`src/rtl/gshare_btb_predictor.sv`:
```
`default_nettype none
// +--------------------------------------------------------------------------+
// | Module      : gshare_btb_predictor                                       |
// | Description : Fetch-stage branch predictor. A gshare pattern history     |
// |               table (PC xor global history) and a direct-mapped tagged   |
// |               BTB give a same-cycle taken/target prediction. The tables  |
// |               train from EX, and EX repairs the global history on a      |
// |               mispredict.                                                |
// | Options     : define BPU_STATS_EN to add saturating 16-bit branch and    |
// |               mispredict counters (stat_branches_o, stat_mispredicts_o). |
// | Revision    : 1.0 - initial release                                      |
// +--------------------------------------------------------------------------+
module gshare_btb_predictor #(
  parameter int PC_W      = 5,  // word-address width of PC and targets
  parameter int GHR_W     = 5,  // history bits, 2 <= GHR_W <= PC_W
  parameter int CTR_W     = 2,  // PHT counter width, >= 2
  parameter int BTB_IDX_W = 3   // BTB index bits, BTB_IDX_W < PC_W
) (
  input  logic             clk_i,
  input  logic             reset_ni,        // asynchronous, active-low
  // fetch-side lookup
  input  logic             fetch_valid_i,
  input  logic [PC_W-1:0]  fetch_pc_i,
  output logic             pred_taken_o,
  output logic [PC_W-1:0]  pred_target_o,
  output logic [GHR_W-1:0] pred_ghr_o,
  // execute-side resolution
  input  logic             upd_valid_i,
  input  logic [PC_W-1:0]  upd_pc_i,
  input  logic [GHR_W-1:0] upd_ghr_i,
  input  logic             upd_taken_i,
  input  logic [PC_W-1:0]  upd_target_i,
  input  logic             upd_mispredict_i
`ifdef BPU_STATS_EN
  ,
  output logic [15:0]      stat_branches_o,
  output logic [15:0]      stat_mispredicts_o
`endif
);

  localparam int PHT_N = 1 << GHR_W;
  localparam int BTB_N = 1 << BTB_IDX_W;
  localparam int TAG_W = PC_W - BTB_IDX_W;

  // Counters start weakly not-taken so a single taken outcome flips them.
  localparam logic [CTR_W-1:0] CTR_INIT = CTR_W'((1 << (CTR_W - 1)) - 1);
  localparam logic [CTR_W-1:0] CTR_MAX  = {CTR_W{1'b1}};
  localparam logic [CTR_W-1:0] CTR_MIN  = '0;

  // --------------------------------------------------------------------------
  // Predictor state
  // --------------------------------------------------------------------------
  logic [GHR_W-1:0] ghr_q, ghr_d;
  logic [CTR_W-1:0] pht_q [PHT_N];
  logic [BTB_N-1:0] btb_valid_q;
  logic [TAG_W-1:0] btb_tag_q [BTB_N];
  logic [PC_W-1:0]  btb_tgt_q [BTB_N];

  // --------------------------------------------------------------------------
  // Lookup: purely combinational from registered state, so an update in the
  // same cycle is only seen by the following lookup.
  // --------------------------------------------------------------------------
  logic [GHR_W-1:0]     w_pidx;
  logic [BTB_IDX_W-1:0] w_bidx;
  logic [TAG_W-1:0]     w_btag;
  logic [CTR_W-1:0]     w_ctr_rd;
  logic                 w_hit;

  assign w_pidx   = fetch_pc_i[GHR_W-1:0] ^ ghr_q;
  assign w_bidx   = fetch_pc_i[BTB_IDX_W-1:0];
  assign w_btag   = fetch_pc_i[PC_W-1:BTB_IDX_W];
  assign w_ctr_rd = pht_q[w_pidx];
  assign w_hit    = btb_valid_q[w_bidx] && (btb_tag_q[w_bidx] == w_btag);

  // A PC with no BTB entry is never predicted taken: there is no target.
  assign pred_taken_o  = w_hit && w_ctr_rd[CTR_W-1];
  assign pred_target_o = w_hit ? btb_tgt_q[w_bidx] : '0;
  assign pred_ghr_o    = ghr_q;

  // --------------------------------------------------------------------------
  // Update-side indexing and counter arithmetic
  // --------------------------------------------------------------------------
  logic [GHR_W-1:0]     w_uidx;
  logic [BTB_IDX_W-1:0] w_ubidx;
  logic [TAG_W-1:0]     w_utag;
  logic [CTR_W-1:0]     w_ctr_old;
  logic [CTR_W-1:0]     w_ctr_new;

  assign w_uidx    = upd_pc_i[GHR_W-1:0] ^ upd_ghr_i;
  assign w_ubidx   = upd_pc_i[BTB_IDX_W-1:0];
  assign w_utag    = upd_pc_i[PC_W-1:BTB_IDX_W];
  assign w_ctr_old = pht_q[w_uidx];

  // Saturating increment/decrement of the trained counter.
  always_comb begin
    w_ctr_new = w_ctr_old;
    if (upd_taken_i) begin
      if (w_ctr_old != CTR_MAX) w_ctr_new = w_ctr_old + CTR_W'(1);
    end else begin
      if (w_ctr_old != CTR_MIN) w_ctr_new = w_ctr_old - CTR_W'(1);
    end
  end

  // --------------------------------------------------------------------------
  // Global history: a mispredict repair outranks the speculative shift, since
  // the PC being fetched in that cycle is about to be flushed.
  // --------------------------------------------------------------------------
  // Select the next history value.
  always_comb begin
    ghr_d = ghr_q;
    if (upd_valid_i && upd_mispredict_i) begin
      ghr_d = {upd_ghr_i[GHR_W-2:0], upd_taken_i};
    end else if (fetch_valid_i && w_hit) begin
      ghr_d = {ghr_q[GHR_W-2:0], pred_taken_o};
    end
  end

  // History register.
  always_ff @(posedge clk_i or negedge reset_ni) begin
    if (!reset_ni) begin
      ghr_q <= '0;
    end else begin
      ghr_q <= ghr_d;
    end
  end

  // PHT: reset every counter to weakly not-taken, train one entry per update.
  always_ff @(posedge clk_i or negedge reset_ni) begin
    if (!reset_ni) begin
      for (int i = 0; i < PHT_N; i++) begin
        pht_q[i] <= CTR_INIT;
      end
    end else if (upd_valid_i) begin
      pht_q[w_uidx] <= w_ctr_new;
    end
  end

  // BTB valid bits: cleared on reset, set when a taken branch is installed.
  always_ff @(posedge clk_i or negedge reset_ni) begin
    if (!reset_ni) begin
      btb_valid_q <= '0;
    end else if (upd_valid_i && upd_taken_i) begin
      btb_valid_q[w_ubidx] <= 1'b1;
    end
  end

  // BTB tag/target payload; meaningless while the valid bit is clear.
  always_ff @(posedge clk_i) begin
    if (upd_valid_i && upd_taken_i) begin
      btb_tag_q[w_ubidx] <= w_utag;
      btb_tgt_q[w_ubidx] <= upd_target_i;
    end
  end

`ifdef BPU_STATS_EN
  // --------------------------------------------------------------------------
  // Saturating resolution statistics
  // --------------------------------------------------------------------------
  logic [15:0] stat_br_q;
  logic [15:0] stat_mis_q;

  // Count resolved branches and mispredicts, holding at all-ones.
  always_ff @(posedge clk_i or negedge reset_ni) begin
    if (!reset_ni) begin
      stat_br_q  <= '0;
      stat_mis_q <= '0;
    end else begin
      if (upd_valid_i && (stat_br_q != 16'hFFFF)) begin
        stat_br_q <= stat_br_q + 16'd1;
      end
      if (upd_valid_i && upd_mispredict_i && (stat_mis_q != 16'hFFFF)) begin
        stat_mis_q <= stat_mis_q + 16'd1;
      end
    end
  end

  assign stat_branches_o    = stat_br_q;
  assign stat_mispredicts_o = stat_mis_q;
`endif

endmodule
`default_nettype wire

```
`config.mk`:
```
export PLATFORM = asap7
export DESIGN_NAME = gshare_btb_predictor
export DESIGN_NICKNAME = d
export VERILOG_FILES = /design/src/rtl/gshare_btb_predictor.sv
export SDC_FILE = /design/constraint.sdc
export NUM_CORES = 1
export LEC_CHECK = 0
export CORE_MARGIN = 1
export CORE_UTILIZATION = 35
export CORNER = WC
export CTS_BUF_LIST = BUFx8_ASAP7_75t_R BUFx16f_ASAP7_75t_R
export CTS_CLUSTER_SIZE = 28
export DETAILED_ROUTE_END_ITERATION = 12
export DONT_BUFFER_PORTS = 1
export HOLD_SLACK_MARGIN = 10.0
export SLEW_MARGIN = 30
export SYNTH_ARGS = -nofsm -noshare
export SYNTH_HDL_FRONTEND = slang
export SYNTH_SLANG_ARGS = --single-unit
export TNS_END_PERCENT = 100
```
`constraint.sdc`:
```
# times in ps, capacitances in fF
create_clock -name clk_i -period 1215 [get_ports clk_i]
set_clock_uncertainty 10 [all_clocks]
set_input_delay 243 -clock clk_i [delete_from_list [all_inputs] [get_ports clk_i]]
set_output_delay 243 -clock clk_i [all_outputs]
set_load 1 [all_outputs]
```
==> results of run 1 <==
==> Yosys cell counts <==
cell type	n	share of area, %
OR2x2	6	0.49
OR4x1	2	0.19
NAND2x2	1	0.14
AND3x1	59	4.8
AND4x1	8	0.76
AO221x1	7	0.95
OAI21x1	3	0.32
AOI21x1	6	0.65
NOR2x1	107	8.7
DFFASRHQNx1	77	27
BUFx2	41	2.8
BUFx6f	4	0.54
XNOR2x1	1	0.16
AND2x2	27	2.2
XOR2x2	9	1.3
TIEHIx1	1	0.041
OA31x2	1	0.20
INVx1	59	2.4
AO21x1	121	9.8
OR3x1	28	2.3
AO211x2	8	1.7
OA211x2	49	5.3
AO32x1	5	0.54
MAJx2	2	0.24
OA222x2	2	0.32
NAND3x1	2	0.30
AOI22x1	2	0.27
OA22x2	6	0.81
BUFx3	5	0.41
NAND2x1	68	5.5
XNOR2x2	10	1.5
OAI22x1	3	0.41
DFFHQNx1	56	15
OA21x2	20	1.9
==> area by class of cell <==
cell class	instances	area share [%]
Timing Repair Buffer	17	1.51
Multi-Input combinational cell	563	46.4
Tie cell	77	2.80
Tap cell	128	3.10
Sequential cell	133	37.8
Clock inverter	13	1.28
Clock buffer	19	4.94
Inverter	59	2.14
==> kinds of logic (layout without fill, tap and decap cells) <==
logic type | after synthesis | after routing | share of synthesized area [%]
AND/OR/NAND/NOR | 308 | 308 | 25.3
AO/OA/AOI/OAI | 233 | 233 | 23.2
flip-flops | 133 | 133 | 42.2
buffers and inverters | 109 | 108 | 6.10
XOR/XNOR | 20 | 20 | 2.98
adder cells (fa/ha/maj) | 2 | 2 | 0.243
other | 1 | 77 | 0.0405
==> metal layers <==
metal	global-route usage, %	part of all wire [%]	vias to the layer above
M1	-	-	2808
M2	18.1	40	4243
M3	15.4	48	402
M4	2.58	8.9	55
M5	2.39	3.0	0
M6	0	0	0
M7	0	0	-
==> path summary, 6_finish.rpt <==
path,start,endpoint,cells after the start
setup / recovery,fetch_pc_i[1],pred_taken_o,9
hold / removal,btb_valid_q[4],btb_valid_q[4],1
setup reg to reg,pred_ghr_o[0],pred_ghr_o[0],8
hold reg to reg,btb_valid_q[4],btb_valid_q[4],1
max in group asynchronous,reset_ni,pht_q[52],0
min in group asynchronous,reset_ni,pht_q[0],0
==> power by group through the flow <==
stage,sequential [uW],combinational [uW],clock [uW]
2_1_floorplan,187,122,0
3_3_place_gp,193,127,0
3_5_place_dp,192,128,0
4_1_cts,191,128,140
5_1_grt,194,136,144
6_report,191,129,138
==> flip-flops by register name, indices dropped and copies added, names as in the netlist <==
name and flops:
btb_tag_q 16, btb_tgt_q 40, btb_valid_q 8, pht_q 64
pred_ghr_o 5
==> cell usage in the layout (no fill, tap or decap), types with 2 or more instances in the layout <==
| cell type | Yosys | layout |
|---|---|---|
| AND2x2 | 27 | 27 |
| AO221x1 | 7 | 7 |
| INVx5 | 0 | 3 |
| NAND2x1 | 68 | 68 |
| BUFx4f | 0 | 6 |
| OAI22x1 | 3 | 3 |
| OR2x2 | 6 | 6 |
| INVx6 | 0 | 2 |
| CKINVDCx5p33 | 0 | 2 |
| BUFx6f | 4 | 3 |
| OAI21x1 | 3 | 3 |
| OA222x2 | 2 | 2 |
| MAJx2 | 2 | 2 |
| INVx2 | 0 | 3 |
| AOI21x1 | 6 | 6 |
| AO32x1 | 5 | 5 |
| OA21x2 | 20 | 20 |
| AOI22x1 | 2 | 2 |
| AO211x2 | 8 | 8 |
| BUFx16f | 0 | 18 |
| NAND3x1 | 2 | 2 |
| DFFASRHQNx1 | 77 | 77 |
| OA211x2 | 49 | 49 |
| INVx3 | 0 | 2 |
| XNOR2x2 | 10 | 10 |
| OA22x2 | 6 | 6 |
| AO21x1 | 121 | 121 |
| BUFx3 | 5 | 7 |
| DFFHQNx1 | 56 | 56 |
| XOR2x2 | 9 | 9 |
| AND3x1 | 59 | 59 |
| INVx1 | 59 | 60 |
| OR4x1 | 2 | 2 |
| OR3x1 | 28 | 28 |
| NOR2x1 | 107 | 107 |
| TIEHIx1 | 1 | 77 |
| AND4x1 | 8 | 8 |
==> through the flow <==
step / utilization, % / area [um2] / power, uW
2_1_floorplan: - / 111 / 309
3_3_place_gp: 36.7 / 111 / 320
3_5_place_dp: 37.0 / 112 / 321
4_1_cts: 39.4 / 119 / 459
5_1_grt: 39.8 / 120 / 474
6_report: 39.8 / 120 / 459
==> worst reg2reg max path: stages, from the launching register on <==
cell         delay [ps]
DFFASRHQNx1         109
XNOR2x2             129
NAND2x1              36
OA211x2              64
OR3x1                47
AND3x1               26
OR3x1                45
AND3x1               39
AO21x1               38
==> metrics.yaml, run 1 <==
first_global_vias: 6575
synth_cells: 806
drt-m2-wl_um: 969
cp_slowest_cell: "AND3x1"
hpwl_mm: 1.62
h-tree-depth: 4
ant_nets: 0
worst_pin_slew_ps: 204
place_inst: 967
setup_violations: 0
num_rows: 64
crit_path_start_kind: "input pin"
finalCriticalPeriod_ps: 894
max_freq_mhz: 1120
diodes: 0
wl_m3_mm: 1.16
setup_tns_ps: 0
p_comb_share_pct: 28.1
port_buffers: 0
multi_input_area_um2: 55.8
wl_per_cell_um: 2.40
critical_path_arrival_ps: 641
num-fill-cells: 1459
cts_buffer_depth: 2
cpPeakStageDelay_ps: 60
finalNetCount: 894
layout.cells.non_filler: 1009
synth_warnings: 1
seqPwrFrac_pct: 41.7
grt_util_all_layers_pct: 7.85
max_cap_violations: 0
leakagePower_uw: 1.14
dp_worst_setup_slack_ps: 311
ios: 37
slew_violations: 0
syn_area_um2: 108
tritoncts: "done"
post_cts_resized: 0
cp_data_required_time_ps: 962
wirelength_mm: 2.42
crit_buf_inv: 3
drtIter0Drc: 225
syn_to_final_growth_pct: 11.5
pwr_density_cell_nw_per_um2: 3810
yosysSeqAreaShare_pct: 42.2
cts_made_buffers: 17
rrSetupSlack_ps: 667
slew_headroom_pct: 36.3
die_y_um: 19.6
gp_congestion: 0.569
endpoint_kind: "output pin"
drc: 0
crit_family: "compound AO/OA/AOI/OAI gates"
crit_chain: "INVx1 > BUFx4f > BUFx4f > AO211x2 > AO221x1 > NAND3x1 > OA31x2 > AND2x2 > AND3x1"
hold_class: "register to register"
pwr-share-clk_pct: 30.2
grt-ovfl-total: 0
timing.critical_path.mode_cell: "BUFx4f"
die_w_um: 19.6
clock_sinks: 133
start_util_pct: 35.7
cts-root-buf: "BUFx8"
wl_m4_um: 214
worst_slack_ps: 321
syn_area_per_cell_um2: 0.134
fin_crit_sh_pct: 73.6
dieArea_um2: 383
ctsHoldBuffers: 0
clock_latency_ps: 113
grt_max_degree: 78
drive_gt1_share_pct: 21.5
num_vias: 7508
rsz0062_at_grt: "false"
cts_setup_buffers: 0
vias_per_cell: 7.44
drt_first_pass_iters: 4
ys_types: 34
whs_ps: 75.1
crit_type: "input pin to output pin"
ys_ff_latch: 133
outcome: "complete, no violations"
core-area_um2: 302
finalHoldViolations: 0
grt_first_pass_wirelength_mm: 3.73
swShare_pct: 30.1
clk_pin_slew_ps: 18
regArea_um2: 45.5
crit_fanout: 28
switching_power_uw: 138
p_int_uw: 319
vdd_ir_drop_max_v: 0.00143
(Power assumes the default switching activity.)
==> run 2, diff against run 1 <==
==> constraint.sdc (replaced) <==
# times in ps, capacitances in fF
create_clock -name clk_i -period 850 [get_ports clk_i]
set_clock_uncertainty 10 [all_clocks]
set_input_delay 170 -clock clk_i [delete_from_list [all_inputs] [get_ports clk_i]]
set_output_delay 170 -clock clk_i [all_outputs]
set_load 1 [all_outputs]
==> metrics.yaml, run 2 (same netlist as run 1, synthesis figures left out) <==
drt_first_pass_iters: 4
dp_worst_setup_slack_ps: 117
h-tree-depth: 4
start_util_pct: 35.7
finalCriticalPeriod_ps: 784
syn_to_final_growth_pct: 12.0
p_comb_share_pct: 27.6
rr_worst_depth: 8
vias_per_cell: 7.48
cts_made_buffers: 17
crit_fanout: 32
hold_class: "input pin to async pin"
first_global_vias: 6648
top_register: "pht_q"
cts_buffer_depth: 2
slew_headroom_pct: 36.1
pwr-share-clk_pct: 31.4
max_cap_violations: 0
r2r_start: "pred_ghr_o[0]"
port_buffers: 0
core-area_um2: 302
switching_power_uw: 198
clock_sinks: 133
setup_violations: 0
worst_pin_slew_ps: 204
clk_pin_slew_ps: 18
cts_setup_buffers: 0
grt_max_degree: 78
leakagePower_uw: 1.16
crit_start: "pred_ghr_o[0]"
slew_violations: 0
cp_data_required_time_ps: 670
gp_congestion: 0.588
die_y_um: 19.6
post_cts_resized: 0
outcome: "complete, no violations"
num_rows: 64
setup_tns_ps: 0
top_regs: "pht_q x64, btb_tgt_q x40, btb_tag_q x16"
drc: 0
pwr_density_cell_nw_per_um2: 5590
crit_path_start_kind: "register"
grt-ovfl-total: 0
dieArea_um2: 383
ant_nets: 0
endpoint_kind: "output pin"
swShare_pct: 29.2
layout_commonest_cell: "AO21x1"
finalHoldViolations: 0
num_vias: 7587
layout_common_cells: "121 x AO21x1, 107 x NOR2x1, 77 x DFFASRHQNx1, 77 x TIEHIx1, 68 x NAND2x1"
drtIter0Drc: 263
ios: 37
hpwl_mm: 1.70
max_freq_mhz: 1280
critical_path_arrival_ps: 604
p_int_uw: 477
drive_gt1_share_pct: 21.8
crit_type: "register to output pin"
grt_first_pass_wirelength_mm: 3.74
ctsHoldBuffers: 0
grt_util_all_layers_pct: 7.92
worst_slack_ps: 65.7
clock_latency_ps: 114
tritoncts: "done"
seqPwrFrac_pct: 41.0
diodes: 0
cts-root-buf: "BUFx8"
vdd_ir_drop_max_v: 0.00198
rsz0062_at_grt: "false"
largest_reg_flops: 64
wl_per_cell_um: 2.45
finalNetCount: 899
fin_crit_sh_pct: 92.3
wirelength_mm: 2.48
die_w_um: 19.6
[run 2: path summary, 6_finish.rpt]
| check | endpoint | slack [ps] |
|---|---|---|
| max | pred_taken_o | 66 |
| min | pht_q[0] | 21 |
| max reg2reg | pred_ghr_o[0] | 303 |
| min reg2reg | btb_valid_q[4] | 76 |
| max in group asynchronous | pht_q[32] | 729 |
| min in group clk_i | btb_tgt_q[3][2] | 53 |
[run 2: worst max-delay path, cell delays in order (launching register included)]
cell and delay (ps):
DFFASRHQNx1 107, XNOR2x2 131, NAND2x1 27, OA211x2 64
OR3x1 47, AND3x1 27, OR3x1 43, AND3x1 38
[run 2: metrics by stage]
stage          power [uW]  hold WS, ps  cells  instance area (um2)  utilization (%)
6_report              676         21.0   1014                  121             40.0
5_1_grt               695         15.7   1014                  121             40.0
4_1_cts               676         17.1   1004                  120             39.6
3_5_place_dp          462         74.7    972                  112             37.1
3_3_place_gp          462         74.0    968                  112             36.9
2_1_floorplan         441         71.5    882                  111                -
[run 2: area by class of cell]
type	count	area [um2]
Fill cell	1485	181
Timing Repair Buffer	22	2.17
Inverter	59	2.58
Tap cell	128	3.73
Sequential cell	133	45.5
Tie cell	77	3.37
Clock buffer	23	7.09
Multi-Input combinational cell	563	55.8
Clock inverter	9	0.642
[run 2: power by group through the flow]
stage | Sequential, uW | Combinational, uW | Clock (uW)
global placement | 279 | 183 | 0
detailed placement | 277 | 185 | 0
finish | 277 | 187 | 212
global route | 280 | 196 | 220
floorplan | 267 | 174 | 0
CTS | 276 | 185 | 214
[run 2: layer usage]
layer  wire length (um)  global-route usage, %  part of all wire (%)  up-vias
M1                    -                      -                     -     2817
M2                  989                   18.5                    40     4271
M3                 1190                   15.4                    48      425
M4                  219                   2.57                   8.8       74
M5                   82                   2.41                   3.3        0
M6                    0                      0                     0        0
M7                    0                      0                     0        -
==> run 3, diff against run 2 <==
--- a/config.mk
+++ b/config.mk
@@ -5,13 +5,13 @@
 export SDC_FILE = /design/constraint.sdc
 export NUM_CORES = 1
 export LEC_CHECK = 0
+export BUFFER_PORTS_ARGS = -buffer_cell BUFx2_ASAP7_75t_R
 export CORE_MARGIN = 1
 export CORE_UTILIZATION = 35
 export CORNER = WC
 export CTS_BUF_LIST = BUFx8_ASAP7_75t_R BUFx16f_ASAP7_75t_R
 export CTS_CLUSTER_SIZE = 28
 export DETAILED_ROUTE_END_ITERATION = 12
-export DONT_BUFFER_PORTS = 1
 export HOLD_SLACK_MARGIN = 10.0
 export SLEW_MARGIN = 30
 export SYNTH_ARGS = -nofsm -noshare
==> metrics.yaml, run 3 (same netlist as run 1, synthesis figures left out) <==
outcome: "complete, no violations"
finalCriticalPeriod_ps: 805
h-tree-depth: 4
top_regs: "pht_q x64, btb_tgt_q x40, btb_tag_q x16"
rrSetupSlack_ps: 330
routed.top_layer: "M5"
layout_common_cells: "121 x AO21x1, 107 x NOR2x1, 77 x DFFASRHQNx1, 77 x TIEHIx1, 68 x NAND2x1"
finalHoldViolations: 0
tritoncts: "done"
post_cts_resized: 0
wl_per_cell_um: 2.27
num-fill-cells: 1487
grt_util_all_layers_pct: 7.85
wirelength_mm: 2.41
wl_m4_um: 162
clock_sinks: 133
hold_class: "register to register"
fin_crit_sh_pct: 94.7
gp_congestion: 0.595
cts_buffer_depth: 2
num_vias: 7630
ios: 37
ctsHoldBuffers: 0
num_rows: 64
finalNetCount: 943
fin_area_um2: 125
crit_path_start_kind: "input pin"
dieArea_um2: 383
rr_endpoint: "pred_ghr_o[0]"
drt_first_pass_iters: 4
die_w_um: 19.6
top_register: "pht_q"
max_cap_violations: 0
drtIter0Drc: 215
drt-m2-wl_mm: 1.01
r2r_start: "pred_ghr_o[0]"
syn_to_final_growth_pct: 15.7
largest_reg_flops: 64
clk_pin_slew_ps: 18
cts_made_buffers: 17
min_delay_path_depth: 1
cts_setup_buffers: 0
drc: 0
worst_pin_slew_ps: 207
critical_path_arrival_ps: 625
hpwl_mm: 1.68
crit_type: "input pin to output pin"
rsz0062_at_grt: "false"
grt-ovfl-total: 0
cpPeakStageDelay_ps: 60
core-area_um2: 302
vdd_ir_drop_max_v: 0.00209
ant_nets: 0
drive_gt1_share_pct: 25.6
crit_fanout: 27
slew_headroom_pct: 35.4
max_freq_mhz: 1240
pwr_density_cell_nw_per_um2: 5500
crit_start: "fetch_pc_i[1]"
clock_latency_ps: 115
crit_chain: "BUFx2 > BUFx5 > AND2x2 > AO211x2 > AO221x1 > NAND3x1 > OA31x2 > AND2x2 > AND3x1 > BUFx2"
vias_per_cell: 7.21
rr_worst_depth: 9
port_buffers: 36
slew_violations: 0
start_util_pct: 35.7
placed_area_um2: 116
cp_slowest_cell: "OA31x2"
min_to: "btb_valid_q[4]"
cp_data_required_time_ps: 670
grt_max_degree: 42
leakagePower_uw: 1.21
cts-root-buf: "BUFx8"
setup_violations: 0
grt_first_pass_wirelength_mm: 3.73
endpoint_kind: "output pin"
first_global_vias: 6781
layout_commonest_cell: "AO21x1"
setup_tns_ps: 0
diodes: 0
min_from: "btb_valid_q[4]"
wl_m3_mm: 1.19
die_y_um: 19.6
run 3: cell count changes in the layout (fill, tap and decap cells not counted), moves of 2 or more:
cell,change
BUFx2,+40
BUFx6f,+4
BUFx4f,-2
CKINVDCx5p33,+2
INVx3,-2
INVx6,+2
run 3: worst max path at each step:
stage	end	slack (ps)	cells past startpoint
after detailed placement	pred_taken_o	47	10
after floorplan	pred_taken_o	123	9
final	pred_taken_o	45	10
after CTS	pred_taken_o	43	10
after global routing	pred_taken_o	27	10
after global placement	pred_taken_o	52	10
run 3: final cells by class:
class / count / area (um2) / share of cell area, %
timing repair buffer: 66 / 5.66 / 4.53
tie: 77 / 3.37 / 2.70
clock buffer: 22 / 6.91 / 5.53
sequential: 133 / 45.5 / 36.5
inverter: 59 / 2.58 / 2.07
tap: 128 / 3.73 / 2.99
clock inverter: 10 / 1.28 / 1.03
multi-input combinational: 563 / 55.8 / 44.7
run 3: worst max-delay path: cells and delay by family:
kind / cells / cell delay, ps
AOI/OAI and AO/OA: 3 / 153
buffers and inverters: 3 / 118
and+or+nand+nor: 4 / 180
run 3: metal layers:
metal,GRT usage [%],vias up
M6,0,0
M5,1.81,0
M1,-,2905
M7,0,-
M3,15.6,327
M4,2.46,52
M2,18.5,4346
run 3: power by group:
group / leakage (uW) / internal [uW] / switching, uW / total, uW
sequential: 0.376 / 225 / 48.1 / 274
clock: 0.166 / 141 / 74.1 / 215
combinational: 0.670 / 114 / 83.3 / 198
total: 1.21 / 480 / 206 / 687
run 3: through the flow:
stage	power [uW]	cells	hold WS, ps	util (%)	setup slack [ps]
2_1_floorplan	441	882	71.5	-	123
3_3_place_gp	471	1012	75.2	38.1	51.7
3_5_place_dp	472	1022	74.4	38.5	46.7
4_1_cts	687	1054	75.1	41.2	42.5
5_1_grt	708	1058	76.4	41.3	26.6
6_report	687	1058	74.7	41.3	44.8
